===== src/rtl/pipeline_hazard_ctrl.sv =====
// ---------------------------------------------------------------------------
// pipeline_hazard_ctrl
// Hazard controller for the 5-stage RV32I pipeline. Each cycle it drives the
// clear and active-low enable of the IF/ID, ID/EX, EX/MEM and MEM/WB pipeline
// registers and of the PC. It handles the post-reset flush, load-use stalls,
// branch/jump redirects and multi-cycle data-memory waits (with a sticky
// watchdog). It also keeps saturating stall/flush performance counters.
//
// Ports
//   i_hz_clk, i_hz_rst        clock (rising edge), async active-high reset
//   i_hz_id_rs1/rs2           source register indices of the ID instruction
//   i_hz_id_uses_rs1/rs2      ID instruction really reads rs1/rs2
//   i_hz_ex_rd                destination register of the EX instruction
//   i_hz_ex_is_load           EX instruction is a load
//   i_hz_ex_redirect          branch taken / jump resolved in EX
//   i_hz_dmem_req/ready       MEM stage access pending / completing
//   o_hz_*_en_n               PC and stage enables, active-low
//   o_hz_*_clr                synchronous stage clears (override enable)
//   o_hz_state                INIT=0, RUN=1, MEM_WAIT=2
//   o_hz_stall_cnt/flush_cnt  saturating performance counters
//   o_hz_mem_timeout          sticky watchdog flag
// ---------------------------------------------------------------------------
module pipeline_hazard_ctrl #(
  parameter int INIT_CYCLES = 2,
  parameter int TIMEOUT     = 255,
  parameter int CNT_W       = 16
) (
  input  logic             i_hz_clk,
  input  logic             i_hz_rst,
  input  logic [4:0]       i_hz_id_rs1,
  input  logic [4:0]       i_hz_id_rs2,
  input  logic             i_hz_id_uses_rs1,
  input  logic             i_hz_id_uses_rs2,
  input  logic [4:0]       i_hz_ex_rd,
  input  logic             i_hz_ex_is_load,
  input  logic             i_hz_ex_redirect,
  input  logic             i_hz_dmem_req,
  input  logic             i_hz_dmem_ready,
  output logic             o_hz_pc_en_n,
  output logic             o_hz_ifid_en_n,
  output logic             o_hz_idex_en_n,
  output logic             o_hz_exmem_en_n,
  output logic             o_hz_memwb_en_n,
  output logic             o_hz_ifid_clr,
  output logic             o_hz_idex_clr,
  output logic             o_hz_exmem_clr,
  output logic             o_hz_memwb_clr,
  output logic [1:0]       o_hz_state,
  output logic [CNT_W-1:0] o_hz_stall_cnt,
  output logic [CNT_W-1:0] o_hz_flush_cnt,
  output logic             o_hz_mem_timeout
);

  typedef enum logic [1:0] {
    ST_INIT     = 2'd0,
    ST_RUN      = 2'd1,
    ST_MEM_WAIT = 2'd2
  } state_t;

  localparam int IW = (INIT_CYCLES > 1) ? $clog2(INIT_CYCLES) : 1;
  localparam int WW = $clog2(TIMEOUT + 1);
  localparam logic [IW-1:0] INIT_LOAD = IW'(INIT_CYCLES - 1);
  localparam logic [WW-1:0] WAIT_MAX  = WW'(TIMEOUT);

  state_t           r_state;
  state_t           w_nextState;
  logic [IW-1:0]    r_initCnt;
  logic [WW-1:0]    r_wait;
  logic [WW-1:0]    w_waitNext;
  logic [CNT_W-1:0] r_stallCnt;
  logic [CNT_W-1:0] r_flushCnt;
  logic             r_timeout;

  logic w_freeze;
  logic w_loadUse;
  logic w_redirTaken;
  logic w_pcEnN, w_ifidEnN, w_idexEnN, w_exmemEnN, w_memwbEnN;
  logic w_ifidClr, w_idexClr, w_exmemClr, w_memwbClr;

  // A load writing x0 never creates a real dependency.
  assign w_freeze  = i_hz_dmem_req && !i_hz_dmem_ready;
  assign w_loadUse = i_hz_ex_is_load && (i_hz_ex_rd != 5'd0) &&
                     ((i_hz_id_uses_rs1 && (i_hz_id_rs1 == i_hz_ex_rd)) ||
                      (i_hz_id_uses_rs2 && (i_hz_id_rs2 == i_hz_ex_rd)));

  // Mealy control: hazard priority is freeze > redirect > load-use. A redirect
  // hidden behind a freeze is picked up later because EX stays frozen.
  always_comb begin
    w_nextState  = r_state;
    w_redirTaken = 1'b0;
    w_pcEnN      = 1'b0;
    w_ifidEnN    = 1'b0;
    w_idexEnN    = 1'b0;
    w_exmemEnN   = 1'b0;
    w_memwbEnN   = 1'b0;
    w_ifidClr    = 1'b0;
    w_idexClr    = 1'b0;
    w_exmemClr   = 1'b0;
    w_memwbClr   = 1'b0;
    case (r_state)
      ST_RUN, ST_MEM_WAIT: begin
        if (w_freeze) begin
          w_pcEnN    = 1'b1;
          w_ifidEnN  = 1'b1;
          w_idexEnN  = 1'b1;
          w_exmemEnN = 1'b1;
          w_memwbClr = 1'b1;
        end else if (i_hz_ex_redirect) begin
          w_redirTaken = 1'b1;
          w_ifidClr    = 1'b1;
          w_idexClr    = 1'b1;
        end else if (w_loadUse) begin
          w_pcEnN   = 1'b1;
          w_ifidEnN = 1'b1;
          w_idexClr = 1'b1;
        end
        if (r_state == ST_RUN && w_freeze) begin
          w_nextState = ST_MEM_WAIT;
        end else if (r_state == ST_MEM_WAIT && i_hz_dmem_ready) begin
          w_nextState = ST_RUN;
        end
      end
      default: begin
        // INIT (and the unused encoding) holds the whole pipeline cleared.
        w_pcEnN    = 1'b1;
        w_ifidEnN  = 1'b1;
        w_idexEnN  = 1'b1;
        w_exmemEnN = 1'b1;
        w_memwbEnN = 1'b1;
        w_ifidClr  = 1'b1;
        w_idexClr  = 1'b1;
        w_exmemClr = 1'b1;
        w_memwbClr = 1'b1;
        if (r_state != ST_INIT || r_initCnt == '0) begin
          w_nextState = ST_RUN;
        end
      end
    endcase
  end

  // The watchdog counter saturates at TIMEOUT so it cannot wrap back below it.
  assign w_waitNext = (r_state != ST_MEM_WAIT) ? '0 :
                      (r_wait == WAIT_MAX)     ? r_wait : r_wait + WW'(1);

  // State, init countdown, performance counters and the sticky watchdog flag.
  always_ff @(posedge i_hz_clk or posedge i_hz_rst) begin
    if (i_hz_rst) begin
      r_state    <= ST_INIT;
      r_initCnt  <= INIT_LOAD;
      r_wait     <= '0;
      r_stallCnt <= '0;
      r_flushCnt <= '0;
      r_timeout  <= 1'b0;
    end else begin
      r_state <= w_nextState;
      if (r_state == ST_INIT && r_initCnt != '0) begin
        r_initCnt <= r_initCnt - IW'(1);
      end
      r_wait <= w_waitNext;
      if (w_waitNext == WAIT_MAX) begin
        r_timeout <= 1'b1;
      end
      if (r_state != ST_INIT && w_pcEnN && r_stallCnt != '1) begin
        r_stallCnt <= r_stallCnt + CNT_W'(1);
      end
      if (w_redirTaken && r_flushCnt != '1) begin
        r_flushCnt <= r_flushCnt + CNT_W'(1);
      end
    end
  end

  assign o_hz_pc_en_n     = w_pcEnN;
  assign o_hz_ifid_en_n   = w_ifidEnN;
  assign o_hz_idex_en_n   = w_idexEnN;
  assign o_hz_exmem_en_n  = w_exmemEnN;
  assign o_hz_memwb_en_n  = w_memwbEnN;
  assign o_hz_ifid_clr    = w_ifidClr;
  assign o_hz_idex_clr    = w_idexClr;
  assign o_hz_exmem_clr   = w_exmemClr;
  assign o_hz_memwb_clr   = w_memwbClr;
  assign o_hz_state       = r_state;
  assign o_hz_stall_cnt   = r_stallCnt;
  assign o_hz_flush_cnt   = r_flushCnt;
  assign o_hz_mem_timeout = r_timeout;

endmodule


===== config.mk =====
export PLATFORM = ihp-sg13g2
export DESIGN_NAME = pipeline_hazard_ctrl
export DESIGN_NICKNAME = d
export VERILOG_FILES = /design/src/rtl/pipeline_hazard_ctrl.sv
export SDC_FILE = /design/constraint.sdc
export NUM_CORES = 1
export LEC_CHECK = 0
export BUFFER_PORTS_ARGS = -buffer_cell sg13g2_buf_2
export CORE_MARGIN = 20
export CORE_UTILIZATION = 57
export DETAILED_ROUTE_END_ITERATION = 12
export PLACE_DENSITY = 0.91
export SETUP_SLACK_MARGIN = 0.1
export SLEW_MARGIN = 20
export SYNTH_ARGS = -nofsm -noshare
export SYNTH_HDL_FRONTEND = slang
export SYNTH_SLANG_ARGS = --single-unit

===== constraint.sdc =====
create_clock -name i_hz_clk -period 3.6 [get_ports i_hz_clk]
set_clock_uncertainty 0.1 [all_clocks]
set_input_delay 0.36 -clock i_hz_clk [delete_from_list [all_inputs] [get_ports i_hz_clk]]
set_output_delay 0.36 -clock i_hz_clk [all_outputs]
set_load 0.02 [all_outputs]

==> out/results.txt <==
Core ar. = 0.00663 sq mm
Avg Inst Size Synth = 18.7 sq um
FP Rows = 21
WL Metal2 = 4660 um
antenna cells = 0
height of the die = 124 um
Fin. Hold Viols = 0
CTS clock-pin slew for the worst setup and hold paths = 0.04 ns
max cap viols = 0
fraction of layout cells with a size suffix above 1 = 26.4%
PortBufs = 66
final worst-path setup slack = 1.85 ns
post-layout util = 71.7%
post-CTS sizing = 0
number of buffers created by CTS = 9
mean routed wirelength per cell = 25.6 um
vias in the first global route = 1778
drt via density = 5.83
Total Neg Setup Slack = 0 ns
outcome = complete, no violations
final setup fails = 0
most frequent cell after synthesis = dfrbpq_1
Yosys top cell area share = 53.6%
synthesized flop and latch total = 44
initial DRC count = 144
RSZ-0062 raised after global routing = false
Highest Signal Layer = Metal4
Period minus WS final = 1.75 ns
Hold Crit Class = in2reg
pre-CTS WS = 1.70 ns
Post-Syn Area = 0.00402 sq mm
total grt overflow = 0
clock latency on the worst-skew pair = 0.23 ns
first-pass GRT wire length = 11900 um
syn nets = 238
drt pass-1 iters = 4
max-fanout violation count = 0
CTS sink count = 44
yosys warns = 1
crit-path max FO = 8
Clock Path Buffers = 2
count of different cell masters after synthesis = 31
routability-driven placement congestion ratio = 0.575
Total Die Area = 0.0154 sq mm
antenna violations before repair = 0
post-route ant nets = 0
H-tree lvl count = 3
Seq/Total Area, Yosys = 53.6%
VDD IR max = 1.91 mV
# Taps = 0
Layout Nets = 317
CTS tree = done
Worst-Margin Slew = 0.289 ns
DP HPWL = 6050 um
Total GRT Usage = 6.93%
Die W = 124 um
Mapped Cells = 215
DRC = 0
Slew Limit Headroom = 88.5%
element type at the critical path end = register
CTS Root Cell = buf_4
max-slew violation count = 0
Max Fclk = 0.573 GHz
number of setup buffers added after CTS = 0
Synth area leader = dfrbpq_1
hold slack = 0.177 ns
top cells by count, synth = 44 x dfrbpq_1, 23 x xnor2_1, 15 x xor2_1
vias = 1725
# hold bufs at CTS = 0
Worst Path Required = 3.58 ns
pin count of the biggest net entering global routing = 9
P&R area growth vs syn = 18.2%
Worst setup SP type = input port
WL Metal4 = 100 um
WP data arrival = 1.72 ns
final wirelength = 7590 um
Area contributors post-synth = dfrbpq_1 54%, xnor2_1 8.3%, xor2_1 5.4%
power per cell area = 252 mW/mm^2
I/O Pins = 67
DR WL Metal3 = 2830 um
starting density of the core = 60.7%
Final Cycle Share = 48.5%
Setup CP Type = in2reg
Leak = 143 nW
Main synth FF type = dfrbpq_1
## cells in the final DEF, fill, tap and decap left out, types with 3 or more instances in the layout
| cell | instances |
|---|---|
| buf_1 | 11 |
| xor2_1 | 15 |
| a21oi_1 | 11 |
| and4_1 | 8 |
| buf_2 | 66 |
| nor2b_1 | 5 |
| or2_1 | 3 |
| nor2_1 | 8 |
| nand3_1 | 13 |
| mux2_1 | 3 |
| nand4_1 | 12 |
| inv_1 | 10 |
| dfrbpq_1 | 44 |
| nor3_1 | 5 |
| buf_4 | 9 |
| nor4_1 | 3 |
| xnor2_1 | 23 |
| nand2b_1 | 7 |
| nand2_1 | 13 |
| and2_1 | 12 |
| o21ai_1 | 4 |
## metrics by stage
stage | cell area, sq um | total power, mW | instances
2_1_floorplan | 4020 | 0.915 | 215
3_3_place_gp | 4600 | 1.00 | 283
3_5_place_dp | 4600 | 1.01 | 283
4_1_cts | 4760 | 1.21 | 296
5_1_grt | 4760 | 1.24 | 296
6_report | 4760 | 1.20 | 296
## path summary, 6_finish.rpt
| path | startpoint | to | slack, ns | cells after the start |
|---|---|---|---|---|
| max | i_hz_ex_rd[2] | o_hz_stall_cnt[10] | 1.85 | 9 |
| min | i_hz_dmem_ready | o_hz_state[1] | 0.18 | 2 |
| max reg2reg | o_hz_state[0] | o_hz_stall_cnt[10] | 1.98 | 7 |
| max in group asynchronous | i_hz_rst | o_hz_stall_cnt[8] | 2.59 | 4 |
| min reg2reg | o_hz_mem_timeout | o_hz_mem_timeout | 0.18 | 1 |
| min in group asynchronous | i_hz_rst | r_wait[3] | 0.29 | 2 |
## where the power goes
| group | total [mW] | internal (mW) | switching [mW] |
|---|---|---|---|
| clock | 0.198 | 0.0951 | 0.103 |
| combinational | 0.202 | 0.0894 | 0.113 |
| sequential | 0.796 | 0.748 | 0.0483 |
| total | 1.20 | 0.933 | 0.264 |
## state kept, by name, summed over array words and instances (netlist names)
signal and count:
o_hz_flush_cnt 16, o_hz_mem_timeout 1, o_hz_stall_cnt 16, o_hz_state 2
r_initCnt 1, r_wait 8
## layout make-up
| class | count | area, sq um |
|---|---|---|
| Timing Repair Buffer | 77 | 679 |
| Clock inverter | 4 | 21.8 |
| Multi-Input combinational cell | 156 | 1740 |
| Sequential cell | 44 | 2160 |
| Clock buffer | 9 | 131 |
| Inverter | 6 | 32.7 |
| Fill cell | 315 | 1870 |
## cells by family (layout without fill, tap and decap cells)
family,count (synthesis),in the layout,synth area share [%]
compound gates,18,18,4.28
xor+xnor,38,38,13.7
buf+inv,15,96,3.25
flops,44,44,53.6
mux,3,3,1.35
simple gates,97,97,23.8
## worst max-delay path: stages
cell and delay [ns]:
buf_2 0.08, xor2_1 0.11, nor4_1 0.16, a22oi_1 0.10
o21ai_1 0.22, buf_1 0.18, buf_1 0.18, nand4_1 0.19
xnor2_1 0.16
## layer usage
layer | vias to the layer above | GRT usage (%)
Metal5 | - | 0
Metal4 | 0 | 0
Metal3 | 20 | 9.23
Metal1 | 936 | -
Metal2 | 769 | 19.9
Note: power is estimated with default switching activity, not from simulation.
